[config.mk]
export PLATFORM = asap7
export DESIGN_NAME = mag_comp_pipe
export DESIGN_NICKNAME = d
export VERILOG_FILES = /design/src/rtl/mag_comp_pkg.sv /design/src/rtl/mag_comp_core.sv /design/src/rtl/mag_comp_pipe.sv
export SDC_FILE = /design/constraint.sdc
export NUM_CORES = 1
export LEC_CHECK = 0
export BUFFER_PORTS_ARGS = -buffer_cell BUFx3_ASAP7_75t_R
export CAP_MARGIN = 20
export CORE_ASPECT_RATIO = 0.8
export CORE_MARGIN = 2
export CORE_UTILIZATION = 40
export CORNER = TC
export DETAILED_ROUTE_END_ITERATION = 16
export MAX_ROUTING_LAYER = M5
export PLACE_DENSITY = 0.74
export SKIP_CTS_REPAIR_TIMING = 1
export SLEW_MARGIN = 20
export SYNTH_ARGS = -nofsm -noshare
export SYNTH_HDL_FRONTEND = slang
export SYNTH_HIERARCHICAL = 1
export SYNTH_MINIMUM_KEEP_SIZE = 0
export SYNTH_SLANG_ARGS = --single-unit
[constraint.sdc]
# times in ps, capacitances in fF
create_clock -name clk -period 350 [get_ports clk]
set_input_delay 35 -clock clk [delete_from_list [all_inputs] [get_ports clk]]
set_output_delay 35 -clock clk [all_outputs]
set_load 1 [all_outputs]
[src/rtl/mag_comp_pkg.sv]
// Shared definitions for the magnitude-compare pipeline: the 2-bit result
// encoding, its decode to one-hot flags, and the default widths.
package mag_comp_pkg;

    typedef enum logic [1:0] {
        RES_EQ = 2'd0,
        RES_LT = 2'd1,
        RES_GT = 2'd2
    } res_e;

    localparam int DEF_WIDTH = 8;
    localparam int DEF_CNT_W = 16;

    typedef struct packed {
        logic gt;
        logic lt;
        logic eq;
    } flags_t;

    // Code 3 is never produced by the core; it falls into the eq arm so the
    // decoded flags stay one-hot under any encoding.
    function automatic flags_t decode_res(input res_e r);
        flags_t f;
        f = '0;
        case (r)
            RES_GT:  f.gt = 1'b1;
            RES_LT:  f.lt = 1'b1;
            default: f.eq = 1'b1;
        endcase
        return f;
    endfunction

endpackage

[src/rtl/mag_comp_core.sv]
// Purely combinational WIDTH-bit magnitude compare, signed or unsigned,
// producing the shared 2-bit result encoding.
module mag_comp_core
    import mag_comp_pkg::*;
#(
    parameter int WIDTH = DEF_WIDTH
) (
    input  logic [WIDTH-1:0] a,
    input  logic [WIDTH-1:0] b,
    input  logic             signed_mode,
    output logic [1:0]       res
);

    logic signed [WIDTH:0] a_ext;
    logic signed [WIDTH:0] b_ext;

    // One guard bit: sign-extend in signed mode, zero-extend otherwise, so a
    // single signed comparator serves both modes.
    assign a_ext = {signed_mode & a[WIDTH-1], a};
    assign b_ext = {signed_mode & b[WIDTH-1], b};

    always_comb begin
        res = RES_EQ;
        if (a_ext > b_ext) begin
            res = RES_GT;
        end else if (a_ext < b_ext) begin
            res = RES_LT;
        end
    end

endmodule

[src/rtl/mag_comp_pipe.sv]
// Single-register valid/ready compare stage with saturating per-result
// counters; the compare itself lives in mag_comp_core.
module mag_comp_pipe
    import mag_comp_pkg::*;
#(
    parameter int WIDTH = DEF_WIDTH,
    parameter int CNT_W = DEF_CNT_W
) (
    input  logic             clk,
    input  logic             rst_n,
    input  logic             in_valid,
    output logic             in_ready,
    input  logic [WIDTH-1:0] a,
    input  logic [WIDTH-1:0] b,
    input  logic             signed_mode,
    input  logic             clr,
    output logic             out_valid,
    input  logic             out_ready,
    output logic             gt,
    output logic             lt,
    output logic             eq,
    output logic [CNT_W-1:0] gt_cnt,
    output logic [CNT_W-1:0] lt_cnt,
    output logic [CNT_W-1:0] eq_cnt
);

    localparam logic [CNT_W-1:0] CNT_ONE = CNT_W'(1);

    function automatic logic [CNT_W-1:0] sat_inc(input logic [CNT_W-1:0] v,
                                                  input logic             en);
        return (en && !(&v)) ? v + CNT_ONE : v;
    endfunction

    logic [1:0]       core_res;
    flags_t           core_flags;
    logic             in_xfer;
    logic             out_xfer;

    logic             out_valid_q, out_valid_d;
    flags_t           flags_q, flags_d;
    logic [CNT_W-1:0] gt_cnt_q, gt_cnt_d;
    logic [CNT_W-1:0] lt_cnt_q, lt_cnt_d;
    logic [CNT_W-1:0] eq_cnt_q, eq_cnt_d;

    mag_comp_core #(
        .WIDTH (WIDTH)
    ) u_core (
        .a           (a),
        .b           (b),
        .signed_mode (signed_mode),
        .res         (core_res)
    );

    assign core_flags = decode_res(res_e'(core_res));

    // Back-pressure passes straight through: the single slot frees up in the
    // same cycle the consumer takes it.
    assign in_ready = !out_valid_q || out_ready;
    assign in_xfer  = in_valid && in_ready;
    assign out_xfer = out_valid_q && out_ready;

    always_comb begin
        out_valid_d = out_valid_q;
        flags_d     = flags_q;
        if (in_xfer) begin
            out_valid_d = 1'b1;
            flags_d     = core_flags;
        end else if (out_xfer) begin
            out_valid_d = 1'b0;
            flags_d     = '0;
        end
    end

    // clr takes priority over a simultaneous accept.
    always_comb begin
        gt_cnt_d = gt_cnt_q;
        lt_cnt_d = lt_cnt_q;
        eq_cnt_d = eq_cnt_q;
        if (clr) begin
            gt_cnt_d = '0;
            lt_cnt_d = '0;
            eq_cnt_d = '0;
        end else if (in_xfer) begin
            gt_cnt_d = sat_inc(gt_cnt_q, core_flags.gt);
            lt_cnt_d = sat_inc(lt_cnt_q, core_flags.lt);
            eq_cnt_d = sat_inc(eq_cnt_q, core_flags.eq);
        end
    end

    always_ff @(posedge clk or negedge rst_n) begin
        if (!rst_n) begin
            out_valid_q <= 1'b0;
            flags_q     <= '0;
            gt_cnt_q    <= '0;
            lt_cnt_q    <= '0;
            eq_cnt_q    <= '0;
        end else begin
            out_valid_q <= out_valid_d;
            flags_q     <= flags_d;
            gt_cnt_q    <= gt_cnt_d;
            lt_cnt_q    <= lt_cnt_d;
            eq_cnt_q    <= eq_cnt_d;
        end
    end

    assign out_valid = out_valid_q;
    assign gt        = flags_q.gt;
    assign lt        = flags_q.lt;
    assign eq        = flags_q.eq;
    assign gt_cnt    = gt_cnt_q;
    assign lt_cnt    = lt_cnt_q;
    assign eq_cnt    = eq_cnt_q;

endmodule

* Word level (Yosys, flattened, before mapping)
Index checks and enable logic that the tools add are counted.
Storage, ports and cells: flip-flop bits (word level) 52, word-level logic and storage cells 56, input port bits 22, output and inout port bits 53
Operators by class: reductions and logical operators 22, add/sub/neg operators 3, $lt $le $gt $ge 2, bitwise logic cells 2, muxes and demuxes 18, equality and inequality tests 2
Operators with widths (number):
- 2-to-1 mux 16 bit | 9
- adder 16 x 1 -> 16 bit (second input constant) | 3
- AND reduction 16 bit | 3
- nonzero test 2 bit | 5
- > comparator 9 bit | 1
- < comparator 9 bit | 1
- 2-to-1 mux 1 bit | 6
- 2-to-1 mux 3 bit | 2
- AND reduction 2 bit | 3
- logical AND 1 bit | 5
- zero test 1 bit | 4
- bitwise AND 1 bit | 2
- == test 2 x 1 -> 1 bit (second input constant) | 1
- == test 2 bit (second input constant) | 1
- 2-to-1 mux 2 bit | 1
- OR reduction 2 bit | 1
- logical OR 1 bit | 1

* Depth between registers and ports, before layout
Gate-level depths: netlist of the first run.
depth in word-level cells 11, mapped depth 11, mapped depth without buffers 10

* By module
The synthesis of the first run kept the hierarchy.
By module, submodules not included:
- mag_comp_pipe | sequential area each 19.712 um^2, cells an instance 299, area each 41.961 um^2, instances 1
- mag_comp_core | sequential area each 0.000 um^2, cells an instance 37, area each 5.074 um^2, instances 1

* Worst setup path after synthesis of the first run
Ideal clock, no wire load.
path kind input-to-reg, start point input port b[6], end point register eq_cnt_q[1] (netlist: eq_cnt[1]), arrival 341.9 ps, buffers on the path 1, stages 11, slack -11.5 ps, library setup time 19.6 ps, data required time 330.4 ps, cells stage by stage XNOR2x1 -> AND4x2 -> OA211x2 -> NOR3x2 -> XNOR2x1 -> XOR2x1 -> OR2x2 -> AO21x1 -> BUFx3 -> OAI21x1 -> OA211x2
Between the ends: word-level cells in the longest chain between the ends 9, elaborated cells on any way between the ends 11, classes of those cells order compare: 2; eq/ne: 2; mux: 3; reduce/logical: 4
RTL lines:
- start, declared | line mag_comp_pipe.sv:14 | input logic [WIDTH-1:0] b,
- < comparator 9 bit | line mag_comp_core.sv:26 | end else if (a_ext < b_ext) begin
- 2-to-1 mux 1 bit | line mag_comp_core.sv:26
- 2-to-1 mux 2 bit * | line mag_comp_core.sv:24 | if (a_ext > b_ext) begin
- net core_res[0] | line mag_comp_pipe.sv:34 | logic [1:0] core_res;
- == test 2 x 1 -> 1 bit or == test 2 bit (tied branches) | line mag_comp_pkg.sv:25 | case (r)
- OR reduction 2 bit (no source line) *
- 2-to-1 mux 1 bit * | line mag_comp_pkg.sv:25
- logical AND 1 bit * | line mag_comp_pipe.sv:31 | return (en && !(&v)) ? v + CNT_ONE : v;
- nonzero test 2 bit (no source line) *
- AND reduction 2 bit (no source line) *
- end signal, assigned | line mag_comp_pipe.sv:102 | eq_cnt_q <= eq_cnt_d;
- end, declared | line mag_comp_pipe.sv:43 | logic [CNT_W-1:0] eq_cnt_q, eq_cnt_d;
Mark *: on every way through the listed nets, which the timed path passes. The rest lies on a longest branch. A chain may end at the register's enable or synchronous reset.

* Worst setup path after layout of the first run
start point input port b[7], end point register eq_cnt_q[0] (netlist: eq_cnt[0])
Between the ends: word-level cells in the longest chain between the ends 10, elaborated cells on any way between the ends 12, classes of those cells order compare: 2; eq/ne: 2; mux: 3; bitwise: 1; reduce/logical: 4
RTL lines:
- bitwise AND 1 bit | line mag_comp_core.sv:20 | assign b_ext = {signed_mode & b[WIDTH-1], b};
- < comparator 9 bit | line mag_comp_core.sv:26
- 2-to-1 mux 1 bit | line mag_comp_core.sv:26
- 2-to-1 mux 2 bit * | line mag_comp_core.sv:24
- net core_res[0] | line mag_comp_pipe.sv:34
- == test 2 x 1 -> 1 bit or == test 2 bit (tied branches) | line mag_comp_pkg.sv:25
- OR reduction 2 bit (no source line) *
- 2-to-1 mux 1 bit * | line mag_comp_pkg.sv:25
- logical AND 1 bit * | line mag_comp_pipe.sv:31
- nonzero test 2 bit (no source line) *
- AND reduction 2 bit (no source line) *
Marks and branches as above.

==> results.cfg, run 1 <==
[outcome]
outcome = complete, no violations

[timing]
worst_pin_slew_ps = 166.9
fin_crit_ps = 327.0
setup_violations = 0
maxSlewHeadroom = 0.4786
rsz0062_at_grt = false
fmax_mhz = 3058
hold_viol_final = 0
fin_crit_sh = 0.9342
skew_ps = 3.688
drv_slew = 0

[min_path]
hold_class = input port to flop
hold_depth = 3

[yosys]
synth_flop_cell = DFFASRHQNx1
syn-instance-count = 336
yosysSeqAreaShare = 0.4191
netlist.area_leader.share = 0.4191
synth_warnings = 33
yosys_register_bits = 52
synth-async-reset-ratio = 1.000
synth_cell_types = 38
yosysTopAreaCell = DFFASRHQNx1
netlist_area_um2 = 47.04
synthesis.area_per_instance_um2 = 0.1400
synth.area.top_cells = DFFASRHQNx1 42%, OAI21x1 6.4%, INVx1 6.0%, OR4x1 4.8%, OA211x2 4.7%

[worst_setup_path]
cp-start-kind = input port
critPathArrivalTime_ps = 368
crit_required_ps = 391
path_max_fanout = 12
worstSetupPathType = input port to flop
crit_path_end_kind = flop
ff2ff_path_depth = 5

[clock_tree]
h-tree-depth = 2
numCtsBuffers = 5
cts-root-buf = BUFx4
path_clk_slew_ps = 26
clkLatencyLatePin_ps = 58
cts_tree = built
cts.path.max_buffers = 2
clock-sinks = 52

[die]
core_area_um2 = 113.8
die_height_um = 13.70
rows = 35
fp.dieW_um = 16.12
initial_utilization = 0.4133
io_pins = 75
dieArea_um2 = 220.9

[detailed_routing]
first_pass_iters = 3
vias_per_cell = 6.323
drt_wl_total_mm = 1.004
ant_nets = 0
remaining_drc_errors = 0
wl_per_cell_um = 1.809
num_vias = 3509
drt_iter0_drc = 69

[place]
dpl_cell_area_um2 = 59.40
gp_congestion = 0.5860
port-buffer-count = 74
dp_hpwl_um = 809.6

[grt]
grt_pass1_vias = 3365
grt_max_degree = 53
grt.overflow.total = 0
grt.total_usage = 0.07261
grt_pass1_wl_mm = 1.643

[layout]
final_common_cell = BUFx3
syn2layout_area_growth_pct = 27.99
antenna_cells = 0
final_layout_size_suffix_gt1_frac = 0.3670
layout.nets = 508
mostFrequentLayoutCells = 96 x BUFx3, 65 x INVx1, 52 x DFFASRHQNx1, 52 x TIEHIx1, 26 x OAI21x1
fin_area_um2 = 60.20

[power_and_ir_drop]
power.leakage_uw = 0.04967
powerDensity_nw_per_um2 = 4348
power_uw = 261.8
ir_drop_v = 0.001452

[run]
drv_cap = 0
[layout make-up]
type | instances | area [µm²]
timing repair buffer | 102 | 9.054
sequential | 52 | 19.71
tap | 70 | 2.041
clock buffer | 5 | 0.5103
multi-input combinational | 208 | 23.69
tie | 52 | 2.274
fill | 648 | 53.60
inverter | 65 | 2.843
clock inverter | 1 | 0.07290
[path summary, 6_finish.rpt]
| path | startpoint | endpoint | slack [ps] |
|---|---|---|---|
| max | b[7] | eq_cnt[0]$_DFFE_PN0P_ | 23 |
| min | out_ready | out_valid$_DFFE_PN0P_ | 4 |
| max reg2reg | lt_cnt[2]$_DFFE_PN0P_ | lt_cnt[13]$_DFFE_PN0P_ | 49 |
| min reg2reg | gt$_DFFE_PN0P_ | gt$_DFFE_PN0P_ | 56 |
| max in group asynchronous | rst_n | gt_cnt[3]$_DFFE_PN0P_ | 298 |
| min in group asynchronous | rst_n | eq_cnt[9]$_DFFE_PN0P_ | 9 |
[routing by layer]
metal	global-route usage	routed length (µm)	up-vias
M5	0.01718	40	0
M4	0.02838	109	44
M2	0.1234	392	1892
M1	-	-	1381
M3	0.1044	461	192
M6	-	0	0
M7	-	0	-
[metrics by stage]
| stage | hold slack [ps] | worst slack [ps] | util | setup TNS [ps] | cells |
|---|---|---|---|---|---|
| 2_1_floorplan | 13.84 | -4.058 | - | -19.55 | 387 |
| 3_3_place_gp | 56.79 | -30.59 | 0.5220 | -850.2 | 546 |
| 3_5_place_dp | 57.35 | -36.72 | 0.5220 | -1103 | 546 |
| 4_1_cts | -7.650 | 24.98 | 0.5271 | 0 | 552 |
| 5_1_grt | 3.778 | 16.92 | 0.5290 | 0 | 555 |
| 6_report | 4.028 | 23.02 | 0.5290 | 0 | 555 |
[where the power goes]
part	switching [µW]	total [µW]	internal [µW]
combinational	39.1	73.9	34.7
sequential	4.73	108	104
clock	52.0	79.4	27.4
total	95.9	262	166
[synth_stat cells (9+ instances only)]
library cell / instances
OR3x1: 21
OA211x2: 19
AO21x1: 14
XNOR2x2: 9
OR2x2: 9
AOI21x1: 10
AND2x2: 12
INVx1: 65
DFFASRHQNx1: 52
AND3x1: 9
OR4x1: 22
OAI21x1: 26
[worst max-delay path, stage by stage]
cell and delay (ps):
BUFx3 16, XNOR2x1 25, AND4x2 41, OA211x2 36, NOR3x2 17, XNOR2x1 30
XOR2x1 31, OR2x2 33, AO21x2 46, XNOR2x2 36, AND2x2 19
[cells by family after synthesis]
family	count (synthesis)	share of synthesized area
AOI/OAI and AO/OA	81	0.2058
xor gates and xnor gates	19	0.06758
buffers and inverters	75	0.07688
DFF	52	0.4191
other	1	0.0009299
and+or+nand+nor	108	0.2297
[state kept, by name (all words and copies together) (netlist names)]
register	cells
eq_cnt	16
gt_cnt	16
lt_cnt	16
eq	1
gt	1
lt	1
out_valid	1
Power figures use the tool's default switching activity.
==> run 2: changes to the inputs <==
PLACE_DENSITY = default   (was 0.74)
==> run 2 against run 1 <==
Effect of this change: clock power is 21% higher; worst hold slack worse by 2.0 ps; total power is 5.2% higher; via count is 0.57% lower; combinational power is 3.7% lower; largest power group unchanged; die area stayed put.
==> results.cfg, run 2 (same netlist as run 1, synthesis figures left out) <==
[clock_tree]
path_clk_slew_ps = 27
cts-root-buf = BUFx4
clkLatencyLatePin_ps = 59
cts_tree = built
h-tree-depth = 2
cts.path.max_buffers = 2
clock-sinks = 52
numCtsBuffers = 5

[timing]
drv_slew = 0
hold_viol_final = 0
maxSlewHeadroom = 0.4873
setup_violations = 0
rsz0062_at_grt = false
skew_ps = 5.155
fmax_mhz = 3041
worst_pin_slew_ps = 164.1
layout_setup_ws_ps = 21.11
hold_slack_ps = 2.069
fin_crit_sh = 0.9397
fin_crit_ps = 328.9

[grt]
grt_pass1_wl_mm = 1.601
grt.total_usage = 0.07109
grt_pass1_vias = 3252
grt.overflow.total = 0
grt_max_degree = 53

[power_and_ir_drop]
power_uw = 275.3
power.leakage_uw = 0.04875
ir_drop_v = 0.002044
powerDensity_nw_per_um2 = 4595

[detailed_routing]
drt_iter0_drc = 88
vias_per_cell = 6.321
drt_wl_total_um = 985
wl_per_cell_um = 1.784
remaining_drc_errors = 0
first_pass_iters = 3
num_vias = 3489
ant_nets = 0

[die]
core_area_um2 = 113.8
die_height_um = 13.70
rows = 35
fp.dieW_um = 16.12
initial_utilization = 0.4133
dieArea_um2 = 220.9
io_pins = 75

[min_path]
hold_class = input port to flop

[worst_setup_path]
critPathArrivalTime_ps = 369
crit_required_ps = 391
crit_path_end_kind = flop
path_max_fanout = 12
worstSetupPathType = input port to flop
cp-start-kind = input port

[layout]
antenna_cells = 0
final_cells = 552
final_layout_size_suffix_gt1_frac = 0.3631
num-fill-cells = 653
fin_area_um2 = 59.91
mostFrequentLayoutCells = 93 x BUFx3, 65 x INVx1, 52 x DFFASRHQNx1, 52 x TIEHIx1, 26 x OAI21x1
final_common_cell = BUFx3
layout.nets = 503
syn2layout_area_growth_pct = 27.37

[place]
gp_congestion = 0.5859
placed_cells = 541
dp_hpwl_um = 794.3
port-buffer-count = 74
dpl_cell_area_um2 = 58.84
place_worst_setup_slack_ps = -38.22

[outcome]
outcome = complete, no violations

[run]
drv_cap = 0
-- run 2: path summary, 6_finish.rpt --
kind | start | endpoint | cells after the start | slack (ps)
worst max-delay path | b[7] | eq_cnt[0]$_DFFE_PN0P_ | 11 | 21
worst max register to register | lt_cnt[2]$_DFFE_PN0P_ | lt_cnt[13]$_DFFE_PN0P_ | 5 | 46
max in group asynchronous | rst_n | gt_cnt[14]$_DFFE_PN0P_ | 2 | 296
worst min register to register | lt$_DFFE_PN0P_ | lt$_DFFE_PN0P_ | 1 | 56
min in group asynchronous | rst_n | eq_cnt[9]$_DFFE_PN0P_ | 2 | 10
worst min-delay path | out_ready | out_valid$_DFFE_PN0P_ | 3 | 2
-- run 2: area by class of cell --
| type | instances | area, µm² | share of cell area |
|---|---|---|---|
| repair buffers | 97 | 8.500 | 0.1419 |
| multi-input cells | 208 | 23.69 | 0.3955 |
| clock buffers | 7 | 0.7582 | 0.01266 |
| clock inverters | 1 | 0.08748 | 0.001460 |
| flip-flops and latches | 52 | 19.71 | 0.3290 |
| well taps | 70 | 2.041 | 0.03407 |
| inverters | 65 | 2.843 | 0.04746 |
| tie cells | 52 | 2.274 | 0.03797 |
-- run 2: metal layers --
| metal | wire length (µm) | GRT usage | share of wire |
|---|---|---|---|
| M2 | 392 | 0.1220 | 0.40 |
| M3 | 441 | 0.09835 | 0.45 |
| M4 | 108 | 0.02944 | 0.11 |
| M5 | 42 | 0.01898 | 0.043 |
| M6 | 0 | - | 0 |
| M7 | 0 | - | 0 |
-- run 2: worst max-delay path: stages --
cell and delay (ps):
BUFx3 16, XNOR2x1 24, AND4x2 41, OA211x2 36, NOR3x2 17, XNOR2x1 29, XOR2x1 32, OR2x2 34
AO21x2 47, XNOR2x2 36, AND2x2 19
-- run 2: stage by stage --
step           utilization  TNS (ps)
3_3_place_gp        0.5171     -1008
3_5_place_dp        0.5171     -1138
6_report            0.5265         0
2_1_floorplan            -    -19.55
4_1_cts             0.5245         0
5_1_grt             0.5265         0
-- run 2: power by group --
part / switching (µW) / total [µW] / internal (µW)
registers: 4.71 / 108 / 104
clock network: 56.0 / 95.8 / 39.8
logic: 38.3 / 71.2 / 32.9
total: 99.0 / 275 / 176
==> run 3: changes to the inputs <==
--- a/config.mk
+++ b/config.mk
@@ -10,8 +10,10 @@
 export CORE_ASPECT_RATIO = 0.8
 export CORE_MARGIN = 2
-export CORE_UTILIZATION = 40
+export CORE_UTILIZATION = 50
 export CORNER = TC
 export DETAILED_ROUTE_END_ITERATION = 16
+export HOLD_SLACK_MARGIN = 6.0
 export MAX_ROUTING_LAYER = M5
+export PLACE_DENSITY = 0.78
 export SKIP_CTS_REPAIR_TIMING = 1
 export SLEW_MARGIN = 20
==> constraint.sdc (replaced) <==
# times in ps, capacitances in fF
create_clock -name clk -period 350 [get_ports clk]
set_input_delay 17.5 -clock clk [delete_from_list [all_inputs] [get_ports clk]]
set_output_delay 17.5 -clock clk [all_outputs]
set_load 1 [all_outputs]
==> run 3 against run 2 <==
Effect of this change: die area decreased by 15%; sequential power about the same; routed wire length decreased by 0.30%; setup slack improved by 19 ps; total power increased by 0.82%; critical endpoint unchanged; largest cell class unchanged; largest power group unchanged.
==> results.cfg, run 3 (same netlist as run 1, synthesis figures left out) <==
[clock_tree]
cts_tree = built
numCtsBuffers = 5
cts.path.max_buffers = 2
path_clk_slew_ps = 27
clkLatencyLatePin_ps = 58
clock-sinks = 52
h-tree-depth = 2
cts-root-buf = BUFx4

[die]
die_height_um = 12.67
fp.dieW_um = 14.84
dieArea_um2 = 188.1
core_area_um2 = 89.94
initial_utilization = 0.5229
io_pins = 75
rows = 31

[timing]
rsz0062_at_grt = false
worst_pin_slew_ps = 138.1
fin_crit_ps = 310.1
maxSlewHeadroom = 0.5686
fmax_mhz = 3225
layout_setup_ws_ps = 39.91
hold_slack_ps = 10.59
fin_crit_sh = 0.8860
setup_violations = 0
drv_slew = 0
hold_viol_final = 0
skew_ps = 3.729

[worst_setup_path]
crit_path_end_kind = flop
path_max_fanout = 12
critical_path_buf_inv_count = 2
crit_family = XOR/XNOR gates
critPathArrivalTime_ps = 351
cp-start-kind = input port
cpPeakStageDelay_ps = 41
critPathMostFrequentCell = XNOR2x1
path_cells = BUFx3, XNOR2x1, AND4x2, OA211x2, NOR3x2, XNOR2x1, XOR2x1, OR2x2, AO21x1, BUFx6f, XNOR2x2, AND2x2
worstSetupPathType = input port to flop
crit_required_ps = 391
cp_slowest_cell = AND4x2

[power_and_ir_drop]
power.leakage_uw = 0.04982
ir_drop_v = 0.002193
powerDensity_nw_per_um2 = 4597
power_uw = 277.6

[detailed_routing]
ant_nets = 0
vias_per_cell = 6.529
num_vias = 3604
drt_wl_total_um = 982
first_pass_iters = 4
drt_iter0_drc = 92
remaining_drc_errors = 0
wl_per_cell_um = 1.779

[grt]
grt.overflow.total = 0
grt.total_usage = 0.08093
grt_max_degree = 53
grt_pass1_vias = 3324
grt_pass1_wl_mm = 1.578

[outcome]
outcome = complete, no violations

[layout]
antenna_cells = 0
syn2layout_area_growth_pct = 28.36
mostFrequentLayoutCells = 92 x BUFx3, 65 x INVx1, 52 x DFFASRHQNx1, 52 x TIEHIx1, 26 x OAI21x1
final_layout_size_suffix_gt1_frac = 0.3694
layout.nets = 512
final_common_cell = BUFx3

[min_path]
hold_class = input port to asynchronous set/reset pin

[place]
port-buffer-count = 74
gp_congestion = 0.6046
dp_hpwl_um = 783.2
place_worst_setup_slack_ps = -18.78

[run]
drv_cap = 0
==> run 3: cell types whose count changed in the layout (fill, tap and decap cells not counted), sizes merged <==
cell	before	now
BUF	104	113
INV	66	65
==> run 3: area by class of cell <==
class / count / area [µm²]
Sequential cell: 52 / 19.71
Multi-Input combinational cell: 208 / 23.66
Tie cell: 52 / 2.274
Inverter: 65 / 2.843
Tap cell: 62 / 1.808
Timing Repair Buffer: 106 / 9.287
Clock buffer: 7 / 0.7873
Fill cell: 512 / 29.57
==> run 3: power by group <==
group | total [µW] | switching (µW) | leakage, µW | internal [µW]
sequential | 108 | 4.75 | 0.00741 | 104
clock | 92.9 | 52.0 | 0.000972 | 40.9
combinational | 76.2 | 39.8 | 0.0414 | 36.4
==> run 3: per-stage QoR <==
step | instance area (µm²) | std cells | utilization | setup TNS, ps
after detailed placement | 58.79 | 534 | 0.6536 | -360.8
after CTS | 59.57 | 541 | 0.6623 | 0
final | 60.38 | 552 | 0.6713 | 0
after floorplan | 49.27 | 387 | - | 0
after global placement | 58.79 | 534 | 0.6536 | -131.9
after global routing | 60.38 | 552 | 0.6713 | 0
==> run 3: tightest hold or removal path: stages <==
cell,delay (ps)
BUFx2,13
BUFx2,16
BUFx2,16
BUFx3,38
==> run 3: final timing paths <==
kind / start / endpoint / slack, ps / cells past startpoint
worst min-delay path: rst_n / eq_cnt[2]$_DFFE_PN0P_ / 11 / 4
max in group asynchronous: rst_n / lt_cnt[12]$_DFFE_PN0P_ / 238 / 5
worst max register to register: lt_cnt[2]$_DFFE_PN0P_ / lt_cnt[13]$_DFFE_PN0P_ / 50 / 5
worst min register to register: lt$_DFFE_PN0P_ / lt$_DFFE_PN0P_ / 55 / 1
worst max-delay path: a[7] / eq_cnt[0]$_DFFE_PN0P_ / 40 / 12
min in group clk: out_ready / eq$_DFFE_PN0P_ / 12 / 4
==> run 3: routing by layer <==
layer	global-route usage	wire length, µm
M2	0.1373	374
M3	0.1170	457
M4	0.03008	112
M5	0.02058	38
M6	-	0
M7	-	0
